$ cat config.mk
export PLATFORM = ihp-sg13g2
export DESIGN_NAME = serial_subtractor_flat
export DESIGN_NICKNAME = d
export VERILOG_FILES = /design/src/rtl/serial_subtractor_if.sv /design/src/rtl/serial_subtractor.sv /design/src/flat_wrapper.sv
export SDC_FILE = /design/constraint.sdc
export NUM_CORES = 1
export LEC_CHECK = 0
export ABC_AREA = 1
export BUFFER_PORTS_ARGS = -buffer_cell sg13g2_buf_4
export CELL_PAD_IN_SITES_DETAIL_PLACEMENT = 1
export CELL_PAD_IN_SITES_GLOBAL_PLACEMENT = 1
export CORE_UTILIZATION = 39
export DETAILED_ROUTE_END_ITERATION = 6
export PLACE_DENSITY_LB_ADDON = 0.1
export SLEW_MARGIN = 40
export SYNTH_ARGS = -nofsm -noshare
export SYNTH_HDL_FRONTEND = slang
export SYNTH_SLANG_ARGS = --single-unit
$ cat constraint.sdc
create_clock -name Clk -period 1.05 [get_ports Clk]
set_clock_uncertainty 0.05 [all_clocks]
set_input_delay 0.1575 -clock Clk [delete_from_list [all_inputs] [get_ports Clk]]
set_output_delay 0.1575 -clock Clk [all_outputs]
set_load 0.02 [all_outputs]
$ cat src/rtl/serial_subtractor_if.sv
// Operand/result bundle for serial_subtractor: upstream operands plus a downstream result channel,
// each side using its own valid/ready pair.
interface serial_subtractor_if #(
  parameter int WIDTH = 8
);
  logic [WIDTH-1:0] Data_A_In;
  logic [WIDTH-1:0] Data_B_In;
  logic             Borrow_In;
  logic             Valid_In;
  logic             Ready_Out;
  logic [WIDTH-1:0] Diff_Out;
  logic             Borrow_Out;
  logic             Zero_Out;
  logic             Valid_Out;
  logic             Ready_In;

  // slave: the subtractor itself; master: whoever supplies operands and consumes results
  modport slave (
    input  Data_A_In, Data_B_In, Borrow_In, Valid_In, Ready_In,
    output Ready_Out, Diff_Out, Borrow_Out, Zero_Out, Valid_Out
  );

  modport master (
    output Data_A_In, Data_B_In, Borrow_In, Valid_In, Ready_In,
    input  Ready_Out, Diff_Out, Borrow_Out, Zero_Out, Valid_Out
  );
endinterface

$ cat src/rtl/serial_subtractor.sv
// Digit-serial subtractor: Diff = A - B - Borrow_In, DIGIT bits per cycle, LS digit first,
// with the borrow carried between digits in a register.
module serial_subtractor #(
  parameter int WIDTH = 8,
  parameter int DIGIT = 2
) (
  input  logic                Clk,
  input  logic                Reset,
  serial_subtractor_if.slave  bus,
  output logic [1:0]          o_dbg_state
);

  // Handshake: a transfer happens on a rising edge where valid and ready are both high.
  // Operands: Valid_In & Ready_Out (Ready_Out only in IDLE). Results: Valid_Out & Ready_In;
  // Valid_Out and the result stay stable until taken.

  localparam int NUM_DIGITS = WIDTH / DIGIT;
  localparam int CNT_W      = (NUM_DIGITS > 1) ? $clog2(NUM_DIGITS) : 1;
  localparam logic [CNT_W-1:0] LAST_CNT = CNT_W'(NUM_DIGITS - 1);

  typedef enum logic [1:0] {
    S_IDLE = 2'd0,
    S_BUSY = 2'd1,
    S_DONE = 2'd2
  } state_t;

  state_t           r_state;
  logic [WIDTH-1:0] r_a;
  logic [WIDTH-1:0] r_b;
  logic             r_borrow;
  logic [WIDTH-1:0] r_acc;
  logic [CNT_W-1:0] r_cnt;
  logic             r_ready;
  logic             r_valid;
  logic [WIDTH-1:0] r_diff_out;
  logic             r_borrow_out;
  logic             r_zero;

  logic [DIGIT:0]   w_sub;
  logic [WIDTH-1:0] w_diff_next;

  // (DIGIT+1)-bit subtraction: the top bit is the borrow out of this digit.
  assign w_sub = {1'b0, r_a[DIGIT-1:0]} - {1'b0, r_b[DIGIT-1:0]} - {{DIGIT{1'b0}}, r_borrow};

  // Finished digits enter at the MS end so the result is aligned once the last digit lands.
  assign w_diff_next = (r_acc >> DIGIT) | (WIDTH'(w_sub[DIGIT-1:0]) << (WIDTH - DIGIT));

  always_ff @(posedge Clk or posedge Reset) begin
    if (Reset) begin
      r_state      <= S_IDLE;
      r_a          <= '0;
      r_b          <= '0;
      r_borrow     <= 1'b0;
      r_acc        <= '0;
      r_cnt        <= '0;
      r_ready      <= 1'b1;
      r_valid      <= 1'b0;
      r_diff_out   <= '0;
      r_borrow_out <= 1'b0;
      r_zero       <= 1'b0;
    end else begin
      case (r_state)
        S_IDLE: begin
          if (bus.Valid_In) begin
            r_a      <= bus.Data_A_In;
            r_b      <= bus.Data_B_In;
            r_borrow <= bus.Borrow_In;
            r_acc    <= '0;
            r_cnt    <= '0;
            r_ready  <= 1'b0;
            r_state  <= S_BUSY;
          end
        end

        S_BUSY: begin
          r_a      <= r_a >> DIGIT;
          r_b      <= r_b >> DIGIT;
          r_borrow <= w_sub[DIGIT];
          r_acc    <= w_diff_next;
          r_cnt    <= r_cnt + CNT_W'(1);
          if (r_cnt == LAST_CNT) begin
            r_diff_out   <= w_diff_next;
            r_borrow_out <= w_sub[DIGIT];
            r_zero       <= (w_diff_next == '0);
            r_valid      <= 1'b1;
            r_state      <= S_DONE;
          end
        end

        S_DONE: begin
          // Result fields keep their value after the take; only the handshake flags move.
          if (bus.Ready_In) begin
            r_valid <= 1'b0;
            r_ready <= 1'b1;
            r_state <= S_IDLE;
          end
        end

        default: begin
          r_valid <= 1'b0;
          r_ready <= 1'b1;
          r_state <= S_IDLE;
        end
      endcase
    end
  end

  assign bus.Ready_Out  = r_ready;
  assign bus.Valid_Out  = r_valid;
  assign bus.Diff_Out   = r_diff_out;
  assign bus.Borrow_Out = r_borrow_out;
  assign bus.Zero_Out   = r_zero;
  assign o_dbg_state    = r_state;

endmodule

$ cat src/flat_wrapper.sv
// flat-port wrapper written by rule: the top's interface ports become plain ports
module serial_subtractor_flat 
#(
  parameter int WIDTH = 8,
  parameter int DIGIT = 2
)
  (Clk, Reset, o_dbg_state, bus_Data_A_In, bus_Data_B_In, bus_Borrow_In, bus_Valid_In, bus_Ready_In, bus_Ready_Out, bus_Diff_Out, bus_Borrow_Out, bus_Zero_Out, bus_Valid_Out);
  serial_subtractor_if #(.WIDTH(WIDTH)) bus_i ();
  input  logic Clk;
  input  logic Reset;
  output logic [1:0] o_dbg_state;
  input wire logic [$bits(bus_i.Data_A_In)-1:0] bus_Data_A_In;
  input wire logic [$bits(bus_i.Data_B_In)-1:0] bus_Data_B_In;
  input wire logic [$bits(bus_i.Borrow_In)-1:0] bus_Borrow_In;
  input wire logic [$bits(bus_i.Valid_In)-1:0] bus_Valid_In;
  input wire logic [$bits(bus_i.Ready_In)-1:0] bus_Ready_In;
  output wire logic [$bits(bus_i.Ready_Out)-1:0] bus_Ready_Out;
  output wire logic [$bits(bus_i.Diff_Out)-1:0] bus_Diff_Out;
  output wire logic [$bits(bus_i.Borrow_Out)-1:0] bus_Borrow_Out;
  output wire logic [$bits(bus_i.Zero_Out)-1:0] bus_Zero_Out;
  output wire logic [$bits(bus_i.Valid_Out)-1:0] bus_Valid_Out;
  assign bus_i.Data_A_In = bus_Data_A_In;
  assign bus_i.Data_B_In = bus_Data_B_In;
  assign bus_i.Borrow_In = bus_Borrow_In;
  assign bus_i.Valid_In = bus_Valid_In;
  assign bus_i.Ready_In = bus_Ready_In;
  assign bus_Ready_Out = bus_i.Ready_Out;
  assign bus_Diff_Out = bus_i.Diff_Out;
  assign bus_Borrow_Out = bus_i.Borrow_Out;
  assign bus_Zero_Out = bus_i.Zero_Out;
  assign bus_Valid_Out = bus_i.Valid_Out;
  serial_subtractor #(.WIDTH(WIDTH), .DIGIT(DIGIT)) u_core (.Clk(Clk), .Reset(Reset), .bus(bus_i), .o_dbg_state(o_dbg_state));
endmodule
== Yosys cells after proc, flatten, opt, wreduce, memory -nomap -nowiden ==
Cells that the tools add are included.
Word-level totals
  bits in registers: 41
  input bits: 21
  output and inout bits: 14
  word-level logic and storage cells: 51
Operators by class
  add/sub/neg operators: 3
  equality and inequality tests: 6
  multiplexer cells: 20
  bitwise gates (word level): 3
  reduce and logical (&&, ||, !) cells: 8
Operators by type and width (number)
  case mux 8 bit (2 select lines): 3
  2-to-1 mux 8 bit: 3
  AND reduction 3 bit: 3
  zero test 8 bit: 1
  2-to-1 mux 2 bit: 4
  OR 6 x 8 -> 8 bit: 1
  case mux 1 bit (3 select lines): 2
  case mux 2 bit (3 select lines): 1
  2-to-1 mux 1 bit: 5
  equality test 2 bit (second input constant): 2
  != test 2 bit (second input constant): 2
  case mux 2 bit (2 select lines): 1
  AND reduction 2 bit: 2
  subtractor 2 x 2 -> 3 bit: 1
  subtractor 3 x 1 -> 3 bit: 1
  adder 2 x 1 -> 2 bit (second input constant): 1
  equality test 2 x 1 -> 1 bit (second input constant): 1
  zero test 2 bit: 1
  != test 2 x 1 -> 1 bit (second input constant): 1
  NOT 1 bit: 2
  case mux 1 bit (2 select lines): 1
  nonzero test 2 bit: 1

== Logic depth before layout (Yosys ltp) ==
Gate-level depths: netlist of run 1.
  depth after elaboration: 4
  gate-level depth with buffers: 9

== Worst setup path before layout of run 1 ==
Ideal clock, no wire load.
  path kind: register to register
  start point: register u_core.r_state[0] (netlist: u_core.o_dbg_state[0])
  end point: register u_core.r_borrow_out (netlist: u_core.bus.Borrow_Out)
  library setup time: 0.122 ns
  arrival: 0.801 ns
  required time: 0.878 ns
  path slack: 0.077 ns
  stages on the path, launching flop included: 7
  buffers on the path: 1
  clock period less this slack: 0.973 ns
  cell sequence: dfrbpq_1 > inv_1 > nor2_2 > nand3_1 > buf_2 > inv_2 > mux2_1
On the way
  word-level cells in the longest chain between the ends: 2
Ends and longest elaborated chain
  start: declaration: line serial_subtractor.sv:27  | state_t r_state;
  start signal: assignment: line serial_subtractor.sv:50  | r_state <= S_IDLE;
  start signal: assignment: line serial_subtractor.sv:71  | r_state <= S_BUSY;
  start signal: assignment: line serial_subtractor.sv:86  | r_state <= S_DONE;
  equality test 2 x 1 -> 1 bit: line serial_subtractor.sv:62  | case (r_state)
  AND reduction 2 bit (no source line)
  end signal: assignment: line serial_subtractor.sv:83  | r_borrow_out <= w_sub[DIGIT];
  end: declaration: line serial_subtractor.sv:36  | logic r_borrow_out;
Every way passes these cells.
A chain may end at the register's enable or synchronous reset.

== Final worst setup path of run 1 ==
  start point: register u_core.r_state[1] (netlist: u_core.o_dbg_state[1])
  end point: register u_core.r_borrow
On the way
  word-level cells in the longest chain between the ends: 3
Ends and longest elaborated chain
  equality test 2 x 1 -> 1 bit / zero test 2 bit (equally long branches): line serial_subtractor.sv:62
  nonzero test 2 bit (no source line) / != test 2 bit (equally long branches)
  AND reduction 2 bit (no source line)
  end signal: assignment: line serial_subtractor.sv:67  | r_borrow <= bus.Borrow_In;
  end signal: assignment: line serial_subtractor.sv:78  | r_borrow <= w_sub[DIGIT];
  end: declaration: line serial_subtractor.sv:30  | logic r_borrow;
Parallel ways exist; a longest one is shown, timed or not.

==> results of run 1 <==
## cell type report
| type | instances | share of cell area |
|---|---|---|
| multi-input combinational | 125 | 0.276 |
| inverter | 24 | 0.0341 |
| timing repair buffer | 57 | 0.176 |
| sequential | 39 | 0.479 |
| clock inverter | 1 | 0.00136 |
| clock buffer | 9 | 0.0327 |
## flip-flops by register name, indices dropped and copies added (netlist names)
name,count
u_core.r_acc,6
u_core.r_b,8
u_core.bus.Diff_Out,8
u_core.bus.Valid_Out,1
u_core.r_a,8
u_core.bus.Borrow_Out,1
u_core.o_dbg_state,2
u_core.r_cnt,2
u_core.bus.Ready_Out,1
u_core.r_borrow,1
u_core.bus.Zero_Out,1
## timing repair
| action | CTS | global route |
|---|---|---|
| setup endpoints to repair | 6 | 32 |
| cloned | 0 | 0 |
| hold endpoints to repair | 0 | 0 |
| setup buffers | 0 | 3 |
| gates resized for setup | 3 | 9 |
| pin swaps | 0 | 1 |
| hold buffers | 0 | 0 |
## logic make-up (layout without fill, tap and decap cells)
family / Yosys count / after routing
AOI/OAI and AO/OA: 46 / 46
xor gates and xnor gates: 2 / 2
buffers and inverters: 32 / 91
DFF: 39 / 39
muxes: 4 / 4
and+or+nand+nor: 73 / 73
## path summary, 6_finish.rpt
path | end | cells after the start | slack [ns]
worst max-delay path | u_core.r_borrow$_DFFE_PP0P_ | 7 | 0.08
worst min-delay path | u_core.r_a[6]$_DFFE_PP0P_ | 3 | 0.05
worst max register to register | u_core.r_borrow$_DFFE_PP0P_ | 7 | 0.08
worst min register to register | u_core.r_acc[3]$_DFFE_PP0P_ | 2 | 0.24
max in group asynchronous | u_core.r_a[3]$_DFFE_PP0P_ | 3 | 0.51
min in group asynchronous | u_core.r_acc[4]$_DFFE_PP0P_ | 2 | 0.15
## metrics by stage
step	setup WS [ns]	TNS (ns)	area [sq um]	instances	hold slack, ns
after detailed placement	0.00236	0	3800	243	0.238
final	0.0765	0	3990	255	0.0462
after floorplan	0.0765	0	3210	196	0.207
after global placement	0.0639	0	3790	242	0.223
after CTS	0.00172	0	3950	253	0.0440
after global routing	-0.0227	-0.0510	3990	255	0.0413
## layer usage
layer / GRT usage / vias up / wire [um]
Metal1: - / 778 / -
Metal2: 0.161 / 663 / 3600
Metal3: 0.0824 / 13 / 2570
Metal4: 0.00332 / 0 / 89
Metal5: 0 / - / 0
## synth_stat cells, types with 2 or more instances
cell type  number
nor2_2          2
nor3_1          5
o21ai_1        27
inv_1          23
nand2b_1        7
a21oi_1        18
buf_1           3
nand2_1        35
dfrbpq_1       39
nand3_1         3
buf_2           4
mux2_1          4
nor2_1         19
xnor2_1         2
## worst register-to-register path: cells and delay by family, from the launching register on
family                 cells  stage delay, ns
and+or+nand+nor            3            0.24
DFF                        1            0.24
AOI/OAI and AO/OA          2            0.15
buffers and inverters      2            0.17
## power by group through the flow
stage / Sequential, mW / Combinational (mW) / Clock [mW]
2_1_floorplan: 3.29 / 1.25 / 0
3_3_place_gp: 3.23 / 2.03 / 0
3_5_place_dp: 3.25 / 2.11 / 0
4_1_cts: 3.23 / 2.15 / 0.661
5_1_grt: 3.29 / 2.47 / 0.712
6_report: 3.23 / 2.20 / 0.646
==> metrics, run 1 <==
Comb pwr share=0.362; worst path bufs/invs=2; Antenna Cells=0; Hold Fails Final Rpt=0; hold crit path type=in2reg; initial core utilization=0.409; final setup fails=0; Max-Cap Viols=0; P per Cell Area=1520 nW/um^2; # rows=23; NetSw=1.83 mW; Cell Area, Synth=3210 sq um; XOR/XNOR Fraction of Synth Area=0.00906; core area=7850 sq um; Worst path slowest cell=dfrbpq_1; Area growth syn-to-layout=24.5%; Mapped Nets=217; number of global-route vias before repair=1598; area share of the largest cell type after synthesis=0.596; CP Data Required Time=1.11 ns; Fmax=1030 MHz; simple-gate share of the synthesized area=0.178; IO buf count=34; predominant post-synthesis flop cell=dfrbpq_1; clock latency on the worst-skew pair=0.22 ns; Vias/cell=5.70; post-synthesis mux area share=0.0226; Period minus WS final=0.974 ns; storage element area=1910 sq um; num ports=35; Clock Sinks=39; peak supply drop=7.98 mV; post-synthesis compound-gate area fraction=0.131; die area=15800 sq um; Max Root-Sink Buffers=2; Worst Setup Start Kind=flip-flop; Die W=126 um; Final Net Count=277; H-tree level count=3; Iteration-0 DRC Markers=97; Lkg Pwr=239 nW; Clock power frac=0.106; Critical Path Sink Type=flip-flop; Area contributors post-synth=dfrbpq_1 (60%), nand2_1 (7.9%), o21ai_1 (7.6%); GPL Wtd Cong=0.483; TritonCTS buffer count=9; largest net degree at the start of global routing=9; total power=6.08 mW; Switching Share=0.302; status=complete, no violations; WL/cell=24.5 um; GRT Overall Usage=0.0591; Avg Synthesized Cell Area=16.4 sq um; first-pass iteration count of the detailed router=4; R2R Path Start=u_core.o_dbg_state[1]$_DFFE_PP0P_; largest area contributor in the netlist=dfrbpq_1; clk slew on worst S/H paths=0.04 ns; antenna violations before repair=0; fillers=544; crit-path cells=nor3_2 > nor2_2 > buf_1 > inv_1 > a21oi_1 > o21ai_1 > nand2_1; fin util=0.509; largest family of logic cells by synthesized area=simple AND/OR/NAND/NOR gates; Tapcells=0; crit path launch=u_core.o_dbg_state[1]$_DFFE_PP0P_; Netlist cell types=19; DRT antenna net count=0; share of cells above drive strength 1=0.247; largest fanout on the critical path=5; unrepaired setup endpoints after global routing=yes; Critical Path Max Stage Delay=0.24 ns; cell family with most CP delay=simple AND/OR/NAND/NOR gates; area occupied by multi-input gates=1100 sq um; most common cell after layout, fill and taps aside=buf_4; HP Start=bus_Data_A_In[6]; grt total ovfl=0; DRT Wirelength=6260 um; Root Driver=buf_4; Slew @ Worst Pin=0.225 ns; Relative slew margins=0.910; Final Cycle Share=0.927; Slew Viols, Final=0; DRC violations left=0; cell internal pwr=4.24 mW; global-route wire length before repair=10200 um; post-synthesis sequential area ratio=0.596; CTS tree=built; post-detail-place hpwl=4880 um; most frequent cells in the layout=buf_4 (47), dfrbpq_1 (38), nand2_1 (35); Ys Warns=1; Post-Synthesis Cells=196; Yosys reg bits=39; sequential share of power=0.532; pins over their fanout limit=0; vias=1454; Die H=126 um; Arr. time, crit path=1.03 ns; critical path class=reg2reg
Note: power is estimated with default switching activity, not from simulation.
==> run 2, diff against run 1 <==
Settings changed: HOLD_SLACK_MARGIN set to 0.15.
==> metrics, run 2 (same netlist as run 1, synthesis figures left out) <==
status=complete, no violations; share of cells above drive strength 1=0.230 (-0.0171); Final Cycle Share=0.918 (-0.00902); largest fanout on the critical path=7 (+2); Die W=126 um (unchanged); reg2reg setup slack=0.09 ns (about the same); Hold WS=0.181 ns (+0.134 ns); critical path class=reg2reg; Slew @ Worst Pin=0.225 ns (+0.000865 ns); Antenna Cells=0 (unchanged); crit-path cells=nor3_2 > nor2_2 > buf_8 > buf_2 > a21oi_1 > nor3_1; Fmax=1040 MHz (+0.98%); clk slew on worst S/H paths=0.04 ns (about the same); global-route wire length before repair=10700 um (+4.3%); Area growth syn-to-layout=34.8%; Period minus WS final=0.964 ns (-0.00947 ns); Tapcells=0 (unchanged); storage element area=1910 sq um (about the same); DRT antenna net count=0 (unchanged); setup TNS=0 ns (unchanged); Clock power frac=0.104 (-0.002); fillers=527 (-3.1%); Place WS=0.00236 ns (unchanged); area occupied by multi-input gates=1100 sq um (unchanged); cell internal pwr=4.33 mW (+2.0%); total power=6.17 mW (+1.6%); Critical Path Sink Type=flip-flop; CP Data Required Time=1.09 ns (-0.02 ns); Hold Fails Final Rpt=0 (unchanged); post-detail-place hpwl=4880 um (unchanged); Vias/cell=5.64 (-1.2%); DRC violations left=0 (unchanged); Max Root-Sink Buffers=2 (unchanged); # rows=23 (unchanged); Comb pwr share=0.372 (+0.010); GRT Overall Usage=0.0609 (+0.00182); antenna violations before repair=0 (unchanged); die area=15800 sq um (unchanged); final setup fails=0 (unchanged); most common cell after layout, fill and taps aside=buf_4; setup ws final=0.0859 ns (+0.00947 ns); IO buf count=34 (unchanged); Die H=126 um (unchanged); NetSw=1.84 mW (+0.53%); pins over their fanout limit=0 (unchanged); peak supply drop=8.18 mV (+2.5%); Critical Path Max Stage Delay=0.22 ns (-0.02 ns); number of global-route vias before repair=1677 (+4.9%); Metal2 Wirelength=3730 um (+3.6%); Arr. time, crit path=1.00 ns (-0.03 ns); TritonCTS buffer count=9 (unchanged); core area=7850 sq um (unchanged); Worst path slowest cell=dfrbpq_2; largest net degree at the start of global routing=9 (unchanged); unrepaired setup endpoints after global routing=yes; num ports=35 (unchanged); Metal3 Wirelength=2560 um (-0.35%); H-tree level count=3 (unchanged); clock latency on the worst-skew pair=0.22 ns (about the same); Switching Share=0.299 (-0.00312); CTS tree=built; WL/cell=23.6 um (-3.6%); sequential share of power=0.524 (-0.008); Max-Cap Viols=0 (unchanged); Final Net Count=296 (+6.9%); grt total ovfl=0 (unchanged); first-pass iteration count of the detailed router=4 (unchanged); hold crit path type=in2reg; P per Cell Area=1430 nW/um^2 (-6.2%); initial core utilization=0.409 (unchanged); DRT Wirelength=6480 um (+3.5%); vias=1544 (+6.2%); Worst Setup Start Kind=flip-flop; GPL Wtd Cong=0.483 (unchanged); fin util=0.551 (+0.0421); Lkg Pwr=223 nW (-6.6%); Iteration-0 DRC Markers=61 (-37%); most frequent cells in the layout=buf_4 (48), dfrbpq_1 (37), nand2_1 (35); Metal4 WL=172 um (+93%); Clock Sinks=39 (unchanged); Relative slew margins=0.910 (about the same); Root Driver=buf_4; Slew Viols, Final=0 (unchanged)
[run 2: cell types whose count changed in the layout (fill, tap and decap cells not counted)]
cell,previous run,this run
dfrbpq_1,38,37
buf_4,47,48
buf_2,8,6
dlygate4sd3_1,0,19
dfrbpq_2,1,2
inv_1,22,23
inv_2,3,2
buf_8,0,1
[run 2: metal layers]
metal,track usage,part of all wire,up-vias
Metal1,-,-,818
Metal2,0.168,0.58,690
Metal4,0.00332,0.027,6
Metal3,0.0837,0.40,30
Metal5,0,0.0025,-
[run 2: final cells by class]
class                           count  share of cell area
Sequential cell                    39               0.443
Multi-Input combinational cell    125               0.255
Timing Repair Buffer               76               0.239
Inverter                           24              0.0311
Clock buffer                        9              0.0302
Clock inverter                      1             0.00126
[run 2: timing repair]
action | 4_1_cts | 5_1_grt
pin swaps | 0 | 1
setup buffers | 0 | 2
setup endpoints to repair | 6 | 32
hold buffers | 19 | 0
endpoints found under the hold margin | 21 | 0
resized for setup | 3 | 9
[run 2: final timing paths]
path	start	end	depth (start not counted)
min in group asynchronous	Reset	u_core.r_acc[4]$_DFFE_PP0P_	3
worst min-delay path	bus_Borrow_In	u_core.r_borrow$_DFFE_PP0P_	5
worst max-delay path	u_core.o_dbg_state[0]$_DFFE_PP0P_	u_core.r_cnt[1]$_DFFE_PP0P_	6
worst min register to register	u_core.r_acc[5]$_DFFE_PP0P_	u_core.r_acc[3]$_DFFE_PP0P_	2
worst max register to register	u_core.o_dbg_state[0]$_DFFE_PP0P_	u_core.r_cnt[1]$_DFFE_PP0P_	6
max in group asynchronous	Reset	u_core.r_b[3]$_DFFE_PP0P_	4
[run 2: power by group through the flow]
stage | sequential (mW) | combinational [mW] | clock [mW]
after CTS | 3.23 | 2.19 | 0.661
final | 3.24 | 2.29 | 0.641
after detailed placement | 3.25 | 2.11 | 0
after global routing | 3.30 | 2.58 | 0.708
after global placement | 3.23 | 2.03 | 0
after floorplan | 3.29 | 1.25 | 0
[run 2: per-stage QoR]
| stage | instance area (sq um) | instances |
|---|---|---|
| after floorplan | 3210 | 196 |
| after global placement | 3790 | 242 |
| after detailed placement | 3800 | 243 |
| after CTS | 4260 | 272 |
| after global routing | 4320 | 274 |
| final | 4320 | 274 |
[run 2: critical path: cells and delay by family, from the launching register on]
family                 cells  cell delay (ns)
AND/OR/NAND/NOR            3             0.25
flip-flops                 1             0.22
buffers and inverters      2             0.22
AO/OA/AOI/OAI              1             0.10
==> run 3, diff against run 2 <==
Settings changed: BUFFER_PORTS_ARGS -buffer_cell sg13g2_buf_4 to -buffer_cell sg13g2_buf_1.
==> metrics, run 3 (same netlist as run 1, synthesis figures left out) <==
status=complete, no violations; die area=15800 sq um (unchanged); Die H=126 um (unchanged); Slew Viols, Final=0 (unchanged); initial core utilization=0.409 (unchanged); Critical Path Sink Type=flip-flop; pins over their fanout limit=0 (unchanged); peak supply drop=13.7 mV (+67%); CTS tree=built; Antenna Cells=0 (unchanged); Max Root-Sink Buffers=2 (unchanged); number of global-route vias before repair=1694 (+1.0%); most common cell after layout, fill and taps aside=buf_1; clk slew on worst S/H paths=0.04 ns (about the same); # Post-CTS Setup Buffers=0 (unchanged); largest fanout on the critical path=8 (+1); total power=5.86 mW (-5.0%); Vias/cell=5.53 (-1.9%); DRT antenna net count=0 (unchanged); final setup fails=0 (unchanged); Critical Path Max Stage Delay=0.25 ns (+0.03 ns); unrepaired setup endpoints after global routing=yes; post-detail-place hpwl=4960 um (+1.5%); hold crit path type=in2reg; R2R Path Start=u_core.o_dbg_state[1]$_DFFE_PP0P_; Hold WS=0.157 ns (-0.0232 ns); H-tree level count=3 (unchanged); Arr. time, crit path=1.03 ns (+0.03 ns); fillers=541 (+2.7%); DRT Wirelength=6460 um (-0.28%); Worst Setup Start Kind=flip-flop; HP Start=bus_Data_A_In[2]; Lkg Pwr=239 nW (+7.1%); Final Cycle Share=0.936 (+0.0181); setup ws final=0.0670 ns (-0.0190 ns); critical path class=reg2reg; Area growth syn-to-layout=25.7%; worst path bufs/invs=1 (-1); num ports=35 (unchanged); antenna violations before repair=0 (unchanged); Final Net Count=294 (-0.68%); global-route wire length before repair=10800 um (+0.88%); Relative slew margins=0.918 (+0.00828); Place WS=-0.0120 ns (-0.0143 ns); Slew @ Worst Pin=0.205 ns (-0.0208 ns); Clock Sinks=39 (unchanged); Tapcells=0 (unchanged); GRT Overall Usage=0.0629 (+0.00195); vias=1504 (-2.6%); IO buf count=34 (unchanged); share of cells above drive strength 1=0.103 (-0.127); most frequent cells in the layout=buf_1 (44), dfrbpq_1 (38), nand2_1 (35); Hold Fails Final Rpt=0 (unchanged); Iteration-0 DRC Markers=77 (+26%); Die W=126 um (unchanged); Max-Cap Viols=0 (unchanged); # rows=23 (unchanged); Period minus WS final=0.983 ns (+0.0190 ns); core area=7850 sq um (unchanged); clock latency on the worst-skew pair=0.23 ns (about the same); DRC violations left=0 (unchanged); GPL Wtd Cong=0.485 (+0.54%); crit path launch=u_core.o_dbg_state[1]$_DFFE_PP0P_; CP Data Required Time=1.10 ns (about the same); WL/cell=23.8 um (+0.46%); reg2reg setup slack=0.07 ns (-0.02 ns); TritonCTS buffer count=9 (unchanged); Root Driver=buf_4; cell family with most CP delay=simple AND/OR/NAND/NOR gates; first-pass iteration count of the detailed router=4 (unchanged); largest net degree at the start of global routing=9 (unchanged); Worst path slowest cell=dfrbpq_1; P per Cell Area=1450 nW/um^2 (+1.9%); Fmax=1020 MHz (-1.9%); grt total ovfl=0 (unchanged); crit-path cells=nor3_2 > nor2_2 > buf_2 > nor2_1 > a21oi_1
[run 3: worst reg2reg max path: stages (launching register included)]
cell and delay (ns):
dfrbpq_1 0.25, nor3_2 0.08, nor2_2 0.15, buf_2 0.17
nor2_1 0.06, a21oi_1 0.09
[run 3: cell type report]
type / count / area [sq um] / share of cell area
sequential: 39 / 1910 / 0.475
clock inverter: 1 / 5.44 / 0.00135
inverter: 24 / 136 / 0.0338
clock buffer: 9 / 131 / 0.0324
timing repair buffer: 74 / 748 / 0.186
multi-input combinational: 125 / 1100 / 0.272
[run 3: worst paths after layout]
kind / cells past startpoint / to
min reg2reg: 2 / u_core.bus.Diff_Out[3]$_DFFE_PP0P_
min: 3 / u_core.r_a[2]$_DFFE_PP0P_
min in group asynchronous: 3 / u_core.r_b[3]$_DFFE_PP0P_
max in group asynchronous: 5 / u_core.r_acc[4]$_DFFE_PP0P_
max reg2reg: 5 / u_core.r_a[3]$_DFFE_PP0P_
max: 5 / u_core.r_a[3]$_DFFE_PP0P_
[run 3: stage by stage]
step | util | area, sq um | std cells | TNS, ns
final | 0.514 | 4030 | 272 | 0
after global routing | 0.514 | 4030 | 272 | -0.0579
after CTS | 0.509 | 4000 | 271 | 0
after detailed placement | 0.455 | 3570 | 244 | -0.0186
after global placement | 0.455 | 3570 | 244 | 0
after floorplan | - | 3210 | 196 | 0
[run 3: power by group]
group | switching [mW] | total, mW | internal (mW)
logic | 1.21 | 2.00 | 0.787
clock network | 0.332 | 0.649 | 0.317
registers | 0.246 | 3.22 | 2.97
[run 3: layer usage]
| layer | GRT usage | wire, um | part of all wire |
|---|---|---|---|
| Metal2 | 0.173 | 3810 | 0.59 |
| Metal3 | 0.0869 | 2560 | 0.40 |
| Metal4 | 0.00272 | 97 | 0.015 |
| Metal5 | 0 | 0 | 0 |
[run 3: timing repair]
item                                    4_1_cts  5_1_grt
hold endpoints to repair                     19        1
endpoints found under the setup margin        8       26
hold buffers                                 17        1
gates resized for setup                       2        8
pin swaps                                     0        0
